[src/rtl/gpu_fill_rect.sv]
// Rectangle fill scanner: latches two corners and walks every pixel inside them in raster
// order, one pixel per clock, then pulses done_o for a single cycle.
module gpu_fill_rect #(
    parameter int unsigned WIDTH_BITS  = 10,
    parameter int unsigned HEIGHT_BITS = 9
) (
    input  logic                   clk,
    input  logic                   n_rst,
    input  logic [WIDTH_BITS-1:0]  x1_i,
    input  logic [HEIGHT_BITS-1:0] y1_i,
    input  logic [WIDTH_BITS-1:0]  x2_i,
    input  logic [HEIGHT_BITS-1:0] y2_i,
    input  logic                   start_i,
    output logic [WIDTH_BITS-1:0]  x_o,
    output logic [HEIGHT_BITS-1:0] y_o,
    output logic                   busy_o,
    output logic                   done_o
);

    typedef enum logic [1:0] {
        StIdle,
        StFill,
        StDone
    } state_e;

    state_e                 state_q, state_d;
    logic [WIDTH_BITS-1:0]  xmin_q, xmin_d, xmax_q, xmax_d, x_q, x_d;
    logic [HEIGHT_BITS-1:0] ymin_q, ymin_d, ymax_q, ymax_d, y_q, y_d;
    logic                   busy_q, busy_d, done_q, done_d;

    logic [WIDTH_BITS-1:0]  in_xmin, in_xmax;
    logic [HEIGHT_BITS-1:0] in_ymin, in_ymax;

    // Corner ordering, so either corner pair describes the same rectangle.
    always_comb begin
        in_xmin = (x1_i < x2_i) ? x1_i : x2_i;
        in_xmax = (x1_i < x2_i) ? x2_i : x1_i;
        in_ymin = (y1_i < y2_i) ? y1_i : y2_i;
        in_ymax = (y1_i < y2_i) ? y2_i : y1_i;
    end

    always_comb begin
        state_d = state_q;
        xmin_d  = xmin_q;
        xmax_d  = xmax_q;
        ymin_d  = ymin_q;
        ymax_d  = ymax_q;
        x_d     = x_q;
        y_d     = y_q;
        busy_d  = 1'b0;
        done_d  = 1'b0;
        unique case (state_q)
            StIdle: begin
                if (start_i) begin
                    xmin_d  = in_xmin;
                    xmax_d  = in_xmax;
                    ymin_d  = in_ymin;
                    ymax_d  = in_ymax;
                    x_d     = in_xmin;
                    y_d     = in_ymin;
                    busy_d  = 1'b1;
                    state_d = StFill;
                end
            end
            StFill: begin
                // Equality against the latched maxima keeps edge-touching rectangles from wrapping.
                if (x_q == xmax_q) begin
                    if (y_q == ymax_q) begin
                        done_d  = 1'b1;
                        state_d = StDone;
                    end else begin
                        x_d    = xmin_q;
                        y_d    = y_q + 1'b1;
                        busy_d = 1'b1;
                    end
                end else begin
                    x_d    = x_q + 1'b1;
                    busy_d = 1'b1;
                end
            end
            StDone: begin
                state_d = StIdle;
            end
            default: begin
                state_d = StIdle;
            end
        endcase
    end

    always_ff @(posedge clk or negedge n_rst) begin
        if (!n_rst) begin
            state_q <= StIdle;
            xmin_q  <= '0;
            xmax_q  <= '0;
            ymin_q  <= '0;
            ymax_q  <= '0;
            x_q     <= '0;
            y_q     <= '0;
            busy_q  <= 1'b0;
            done_q  <= 1'b0;
        end else begin
            state_q <= state_d;
            xmin_q  <= xmin_d;
            xmax_q  <= xmax_d;
            ymin_q  <= ymin_d;
            ymax_q  <= ymax_d;
            x_q     <= x_d;
            y_q     <= y_d;
            busy_q  <= busy_d;
            done_q  <= done_d;
        end
    end

    assign x_o    = x_q;
    assign y_o    = y_q;
    assign busy_o = busy_q;
    assign done_o = done_q;

endmodule

[config.mk]
export PLATFORM = ihp-sg13g2
export DESIGN_NAME = gpu_fill_rect
export DESIGN_NICKNAME = d
export VERILOG_FILES = /design/src/rtl/gpu_fill_rect.sv
export SDC_FILE = /design/constraint.sdc
export NUM_CORES = 1
export LEC_CHECK = 0
export ABC_AREA = 1
export ABC_CLOCK_PERIOD_IN_PS = 1750
export BUFFER_PORTS_ARGS = -buffer_cell sg13g2_buf_1
export CAP_MARGIN = 5
export CORE_UTILIZATION = 35
export DETAILED_ROUTE_END_ITERATION = 8
export PLACE_DENSITY = 0.56
export SYNTH_ARGS = -nofsm -noshare
export SYNTH_HDL_FRONTEND = slang
export SYNTH_SLANG_ARGS = --single-unit
[constraint.sdc]
create_clock -name clk -period 1.75 [get_ports clk]
set_input_delay 0.175 -clock clk [delete_from_list [all_inputs] [get_ports clk]]
set_output_delay 0.175 -clock clk [all_outputs]
set_load 0.01 [all_outputs]
==> out/qor.txt, run 1 <==
CP Class = flip-flop to flip-flop
worst-path maximum fanout = 7
Hold Path Class = input pin to flip-flop
crit path launch type = flip-flop
cts bufs inserted = 9
CTS Sinks = 52
area of the multi-input gates = 3112 sq um
Seq/Total Area, Yosys = 39.78%
dominant cells by area after synthesis = dfrbpq_1 40%, nand2_1 7.0%, nand3_1 6.9%
worst skew pair latency = 0.24 ns
worst rel slew slack = 89.97%
pwr/cell area = 600.5 nW/um^2
Slew @ Worst Pin = 0.2516 ns
Slowest cell on crit path = dfrbpq_1
core area = 17,840 sq um
number of I/O port buffers = 61
Syn Std Cell Area = 6405 sq um
Gate Count Post-Synth = 474
mux share of post-synthesis cell area = 0%
CTS tree = built
TAP cells = 0
setup_tns = 0 ns
Final min period = 1.491 ns
Unique masters post-synth = 29
Tcrit/Tclk final = 85.22%
fmax = 670.5 MHz
Post-CTS Resized = 0
nets = 612
Compound-Gate Fraction of Synth Area = 17.42%
I/O pin cnt = 62
Initial Util = 35.89%
most frequent CP cell = nor2_1
simple-gate area share of the yosys netlist = 25.72%
via count = 3,315
ratio of cells with drive above 1 in the final layout = 8.901%
cts hold-fix bufs = 0
max-fanout violation count = 0
Worst-path clk slew = 0.06 ns
GRT overflow = 0
Setup violations, final = 0
RSZ-0062 raised after global routing = false
Detailed Route WL = 13,300 um
setup bufs post-CTS = 0
die height = 170.3 um
post-synthesis xor/xnor area fraction = 5.439%
Clock Skew = 0.008771 ns
Worst Path Buf+Inv = 1
Lkg Pwr = 693.6 nW
H-tree levels = 3
Post-Syn Nets = 515
width of the die = 170.3 um
Place WS = 0.2533 ns
largest family of logic cells by synthesized area = simple AND/OR/NAND/NOR gates
maximum number of pins on one net before global-route repair = 9
max-slew violations = 0
worst-case clock buffer depth = 2
number of global-route vias before repair = 3,458
Tot GR Track Use = 6.513%
#FFs+latches synth = 52
Avg Synthesized Cell Area = 13.51 sq um
Ys Warns = 1
crit-path cells = xnor2_1 -> nand3_1 -> nor4_2 -> nand2_2 -> nor2_1 -> nor2_1 -> nor2_2 -> buf_1 -> a221oi_1 -> a21oi_2
vias per cell = 5.785
FP Rows = 35
fill cell count = 1,194
RD Place Congestion = 0.4847
delay of the slowest critical-path stage = 0.25 ns
global-route wire length before repair = 21,670 um
Reg area = 2547 sq um
1st-pass router iterations = 4
CP Capture Type = flip-flop
post-route ant nets = 0
DR WL/cell = 23.21 um
post-synth top area share = 39.78%
delay-heaviest family, CP = simple AND/OR/NAND/NOR gates
MaxCap Viol Count = 0
status = completed
final HPWL from detailed placement = 10,970 um
Worst Path Arrival = 1.60 ns
maximum VDD drop = 7449 uV
synth-to-layout area growth = 9.603%
final worst slack = 0.2586 ns
critical path required time = 1.86 ns
DRC viols = 0
Die ar. = 28,990 sq um
initial antenna violation count = 0
Fin. Hold Viols = 0
Ant. Diodes = 0
largest area contributor in the synthesized netlist = dfrbpq_1
clock root buffer = buf_4
Initial DRC Count = 165
cells by family after synthesis:
family	after synthesis
xor gates and xnor gates	24
and+or+nand+nor	195
buffers and inverters	96
AOI/OAI and AO/OA	107
DFF	52
per-stage QoR:
stage | hold WS, ns | total power (W) | std cells | cell area, sq um | utilization (%)
3_3_place_gp | 0.2897 | 0.003751 | 560 | 6868 | 38.49
2_1_floorplan | 0.2692 | 0.003398 | 474 | 6405 | -
5_1_grt | 0.1562 | 0.004495 | 573 | 7020 | 39.34
6_report | 0.1573 | 0.004215 | 573 | 7020 | 39.34
3_5_place_dp | 0.2851 | 0.003777 | 560 | 6868 | 38.49
4_1_cts | 0.1534 | 0.004245 | 573 | 7020 | 39.34
cell usage after synthesis:
library cell  instances
nand3b_1              2
nor2b_2               3
nand2_1              62
a21o_1                1
inv_4                 4
nor2b_1               1
nor2_2                5
o21ai_1              43
dfrbpq_1             52
nor2_1               42
a21oi_2              14
inv_1                71
nand3_1              49
nor4_1                1
a221oi_1              8
buf_2                 1
a21oi_1              29
a22oi_1              12
nand4_1               1
nand2_2              13
nand2b_1              5
nor4_2                1
xnor2_1              12
xor2_1               12
nor3_1               10
buf_4                 2
buf_1                 8
buf_8                 9
inv_2                 1
report_power, final:
group / switching [W] / internal [W]
logic: 0.000658 / 0.000583
registers: 0.000306 / 0.00220
clock network: 0.000271 / 0.000197
layout make-up:
cell class | instances | share of cell area, %
clock buffers | 9 | 1.861
clock inverters | 4 | 0.3102
inverters | 76 | 6.229
multi-input cells | 326 | 44.33
flip-flops and latches | 52 | 36.29
repair buffers | 106 | 10.98
final timing paths:
path / endpoint / cells past startpoint / slack, ns / startpoint
worst max-delay path: x_o[1] / 10 / 0.26 / x_o[3]
worst min-delay path: ymax_q[0] / 3 / 0.16 / y1_i[0]
worst max register to register: x_o[1] / 10 / 0.26 / x_o[3]
worst min register to register: xmin_q[9] / 2 / 0.30 / xmin_q[9]
max in group asynchronous: x_o[2] / 3 / 1.00 / n_rst
min in group asynchronous: xmax_q[7] / 1 / 0.18 / n_rst
cell usage in the layout (no fill, tap or decap), types with 12 or more instances in the layout:
cell type	Yosys	layout
nand3_1	49	49
a22oi_1	12	12
nand2_1	62	62
o21ai_1	43	43
xor2_1	12	12
xnor2_1	12	12
buf_1	8	105
a21oi_1	29	29
inv_1	71	75
nand2_2	13	13
dfrbpq_1	52	52
nor2_1	42	42
a21oi_2	14	14
flip-flops by register name (all words and copies together), names as in the netlist:
signal / count
busy_o: 1
done_o: 1
state_q: 2
x_o: 10
xmax_q: 10
xmin_q: 10
y_o: 9
ymax_q: 9
worst reg2reg max path, stage by stage, from the launching register on:
cell and delay (ns):
dfrbpq_1 0.25, xnor2_1 0.12, nand3_1 0.11, nor4_2 0.13, nand2_2 0.15, nor2_1 0.08
nor2_1 0.05, nor2_2 0.12, buf_1 0.17, a221oi_1 0.08, a21oi_2 0.09
layer usage:
metal / GRT usage (%) / routed length [um] / vias to the layer above
Metal1: - / - / 1793
Metal2: 16.82 / 7296 / 1482
Metal3: 9.972 / 5833 / 40
Metal4: 0 / 170 / 0
Metal5: 0 / 0 / -
Power figures use the tool's default switching activity.
==> inputs of run 2 (changes only) <==
CORE_UTILIZATION = 45   (was 35)
PLACE_DENSITY = 0.68   (was 0.56)
==> run 2 against run 1 <==
  * Sequential share of layout area is 0.056 points lower
  * Core utilization is 11 points higher
  * Worst hold slack better by 0.025 ns
  * Highest routed layer is now Metal5
  * Clock power is 4% lower
  * Critical path depth is 1 lower
  * Clock skew is 0.0016 ns lower
  * Design area is 0.16% higher
  * Power hardly changed
  * Critical endpoint is now x_o[5]
==> out/qor.txt, run 2 (same netlist as run 1, synthesis figures left out) <==
status = completed
hold path depth = 3
DRC viols = 0
commonest non-fill, non-tap cell in the layout = buf_1
Worst-path clk slew = 0.05 ns
Post-DP Area = 6878 sq um
number of global-route vias before repair = 3,368
maximum VDD drop = 5438 uV
H-tree levels = 3
worst skew pair latency = 0.23 ns
Die ar. = 23,810 sq um
Ant. Diodes = 0
Final Cell Area = 7031 sq um
Tot GR Track Use = 7.328%
1st-pass router iterations = 4
DR WL/cell = 22.05 um
Lkg Pwr = 450.7 nW
Hold Path Class = input pin to flip-flop
Post-CTS Resized = 0
CP Class = flip-flop to flip-flop
delay of the slowest critical-path stage = 0.26 ns
crit-path cells = xor2_1 -> nor4_1 -> nand2_2 -> nor2_1 -> nor2_1 -> nor2_2 -> buf_1 -> a221oi_1 -> a21oi_2
worst rel slew slack = 90.48%
Worst Path Arrival = 1.69 ns
vias per cell = 5.829
hold_ws = 0.1825 ns
MaxCap Viol Count = 0
crit path launch type = flip-flop
RSZ-0062 raised after global routing = false
Design Power = 0.004212 W
fmax = 633.1 MHz
Fin. Hold Viols = 0
number of I/O port buffers = 61
maximum number of pins on one net before global-route repair = 9
TAP cells = 0
max-slew violations = 0
final worst slack = 0.1706 ns
synth-to-layout area growth = 9.773%
final HPWL from detailed placement = 10,420 um
Slowest cell on crit path = dfrbpq_1
Initial Util = 45.92%
Clock Skew = 0.007131 ns
Reg2Reg Depth = 9
setup_tns = 0 ns
die height = 154.3 um
Place WS = 0.1730 ns
initial antenna violation count = 0
CP Capture Type = flip-flop
post-route ant nets = 0
Initial DRC Count = 197
Tcrit/Tclk final = 90.25%
GRT overflow = 0
worst-path maximum fanout = 8
global-route wire length before repair = 20,460 um
I/O pin cnt = 62
clock root buffer = buf_4
RD Place Congestion = 0.4724
Setup violations, final = 0
ratio of cells with drive above 1 in the final layout = 9.424%
Detailed Route WL = 12,630 um
commonest non-fill, non-tap cells in the layout = 102 x buf_1, 75 x inv_1, 62 x nand2_1
FP Rows = 31
cts bufs inserted = 9
setup bufs post-CTS = 0
Final min period = 1.579 ns
critical path required time = 1.86 ns
core area = 13,950 sq um
nets = 612
via count = 3,340
most frequent CP cell = nor2_1
Slew @ Worst Pin = 0.2388 ns
CTS Sinks = 52
pwr/cell area = 599.1 nW/um^2
cts hold-fix bufs = 0
worst-case clock buffer depth = 2
width of the die = 154.3 um
CTS tree = built
max-fanout violation count = 0
run 2: cell types whose count changed in the layout (fill, tap and decap cells not counted):
cell,previous run,this run
buf_1,105,102
buf_2,1,3
buf_4,9,10
run 2: final timing paths:
kind | from | to | slack, ns
setup / recovery | x_o[1] | x_o[5] | 0.17
hold / removal | y1_i[5] | ymax_q[5] | 0.18
setup reg to reg | x_o[1] | x_o[5] | 0.17
hold reg to reg | xmin_q[9] | xmin_q[9] | 0.31
max in group asynchronous | n_rst | x_o[9] | 1.00
min in group asynchronous | n_rst | xmax_q[4] | 0.29
run 2: final cells by class:
type	count	area, sq um
clock inverters	4	21.77
inverters	76	437.3
clock buffers	9	130.6
flip-flops and latches	52	2547
repair buffers	106	782.0
multi-input cells	326	3112
fillers	879	6918
run 2: critical path: cells and delay by family (launching register included):
| kind | cells | cell delay (ns) |
|---|---|---|
| buf+inv | 1 | 0.21 |
| flops | 1 | 0.26 |
| simple gates | 5 | 0.69 |
| compound gates | 2 | 0.19 |
| xor+xnor | 1 | 0.12 |
run 2: metal layers:
metal   routed length, um  up-vias  global-route usage (%)
Metal1                  -     1798                       -
Metal3               5301       66                   11.05
Metal4                261        4                       0
Metal5                 59        -                       0
Metal2               7012     1472                   19.22
run 2: through the flow:
| stage | utilization, % | instances |
|---|---|---|
| floorplan | - | 474 |
| global placement | 49.26 | 559 |
| global route | 50.40 | 573 |
| detailed placement | 49.31 | 560 |
| CTS | 50.40 | 573 |
| finish | 50.40 | 573 |
run 2: power by group:
part,internal (W),total (W),switching [W]
combinational,0.000587,0.00126,0.000676
clock,0.000197,0.000449,0.000252
sequential,0.00220,0.00250,0.000299
==> inputs of run 3 (changes only) <==
CORE_MARGIN = 24   (was not set)
==> run 3 against run 2 <==
  * Largest cell class unchanged
  * First-iteration DRC count shrank 5.1%
  * Clock power grew 3%
  * Via count grew 0.36%
  * Largest power group unchanged
  * Setup slack gained 0.087 ns
==> out/qor.txt, run 3 (same netlist as run 1, synthesis figures left out) <==
Reg area = 2547 sq um
max-slew violations = 0
max-fanout violation count = 0
worst rel slew slack = 89.78%
worst-case clock buffer depth = 2
crit path launch type = flip-flop
Hold Path Class = input pin to flip-flop
ratio of cells with drive above 1 in the final layout = 9.298%
die height = 167.3 um
clock root buffer = buf_4
Metal3 wire len = 5621 um
cts bufs inserted = 9
DRC viols = 0
Hold Path Sink = ymax_q[0]
synth-to-layout area growth = 9.320%
Layout Cells excl Fill = 570
number of global-route vias before repair = 3,472
worst skew pair latency = 0.24 ns
critical path required time = 1.86 ns
Clock Skew = 0.005608 ns
final HPWL from detailed placement = 10,830 um
via count = 3,352
cts hold-fix bufs = 0
commonest non-fill, non-tap cell in the layout = buf_1
worst-path maximum fanout = 8
Die ar. = 27,990 sq um
MaxCap Viol Count = 0
DR WL/cell = 23.32 um
CP Class = flip-flop to flip-flop
width of the die = 167.3 um
Worst R2R End = y_o[5]
FP Rows = 30
status = completed
hold path depth = 3
Tcrit/Tclk final = 85.30%
core area = 13,500 sq um
Worst-path clk slew = 0.05 ns
CTS tree = built
placed cell count = 557
Reg2Reg Depth = 11
TAP cells = 0
Fin. Hold Viols = 0
nets = 609
post-route ant nets = 0
I/O pin cnt = 62
Setup violations, final = 0
commonest non-fill, non-tap cells in the layout = 100 x buf_1, 75 x inv_1, 62 x nand2_1
RD Place Congestion = 0.4843
fmax = 669.9 MHz
GRT overflow = 0
number of I/O port buffers = 61
Worst Path Arrival = 1.61 ns
Final Core Density = 51.87%
Lkg Pwr = 429.6 nW
setup bufs post-CTS = 0
global-route wire length before repair = 21,740 um
area of the multi-input gates = 3112 sq um
1st-pass router iterations = 4
Initial Util = 47.45%
Tot GR Track Use = 6.637%
Post-CTS Resized = 0
Metal2 Wirelength = 7342 um
setup_tns = 0 ns
min-delay src = y1_i[0]
fill cell count = 818
Ant. Diodes = 0
pwr/cell area = 599.8 nW/um^2
Final min period = 1.493 ns
Initial DRC Count = 187
vias per cell = 5.881
routed wire length on Metal4 = 299 um
CP Capture Type = flip-flop
H-tree levels = 3
CTS Sinks = 52
initial antenna violation count = 0
RSZ-0062 raised after global routing = false
Detailed Route WL = 13,290 um
worst reg2reg path startpoint = x_o[3]
R2R setup slack = 0.26 ns
maximum number of pins on one net before global-route repair = 9
maximum VDD drop = 9147 uV
Slew @ Worst Pin = 0.2563 ns
[run 3: worst max path at each step]
stage             from  slack, ns        end  cells after the start
2_1_floorplan   x_o[0]       0.48     y_o[0]                     14
3_3_place_gp   x2_i[0]       0.26  xmax_q[8]                     17
3_5_place_dp   x2_i[0]       0.25  xmax_q[8]                     17
4_1_cts         y_o[5]       0.24     x_o[4]                     10
5_1_grt         y_o[5]       0.06     x_o[2]                     10
6_report        x_o[3]       0.26     y_o[5]                     11
[run 3: worst max-delay path, stage by stage, from the launching register on]
cell      delay [ns]
dfrbpq_1        0.25
xnor2_1         0.12
nand3_1         0.12
nor4_2          0.13
nand2_2         0.07
buf_1           0.13
nor2_2          0.10
nand2_2         0.06
nand2_2         0.05
buf_1           0.19
nor2_1          0.07
a21oi_1         0.07
[run 3: cell type report]
cell class	instances	share of cell area, %
sequential	52	36.38
timing repair buffer	103	10.75
clock inverter	4	0.3110
clock buffer	9	1.866
multi-input combinational	326	44.44
inverter	76	6.245
[run 3: metrics by stage]
step                      hold WS (ns)  worst slack [ns]  cell area (sq um)  total power (W)
after floorplan                 0.2692            0.4782               6405         0.003398
after global placement          0.2930            0.2638               6849         0.003735
after detailed placement        0.2950            0.2480               6849         0.003774
after CTS                       0.1529            0.2397               7002         0.004238
after global routing            0.1568           0.06041               7002         0.004487
final                           0.1618            0.2573               7002         0.004199
[run 3: layer usage]
| metal | up-vias | track usage (%) | share of wire [%] |
|---|---|---|---|
| Metal1 | 1786 | - | - |
| Metal2 | 1501 | 17.22 | 55 |
| Metal3 | 63 | 10.11 | 42 |
| Metal4 | 2 | 0 | 2.2 |
| Metal5 | - | 0 | 0.23 |
[run 3: power breakdown]
part,internal [W],switching (W)
clock network,0.000197,0.000266
logic,0.000582,0.000663
registers,0.00220,0.000290
total,0.00298,0.00122
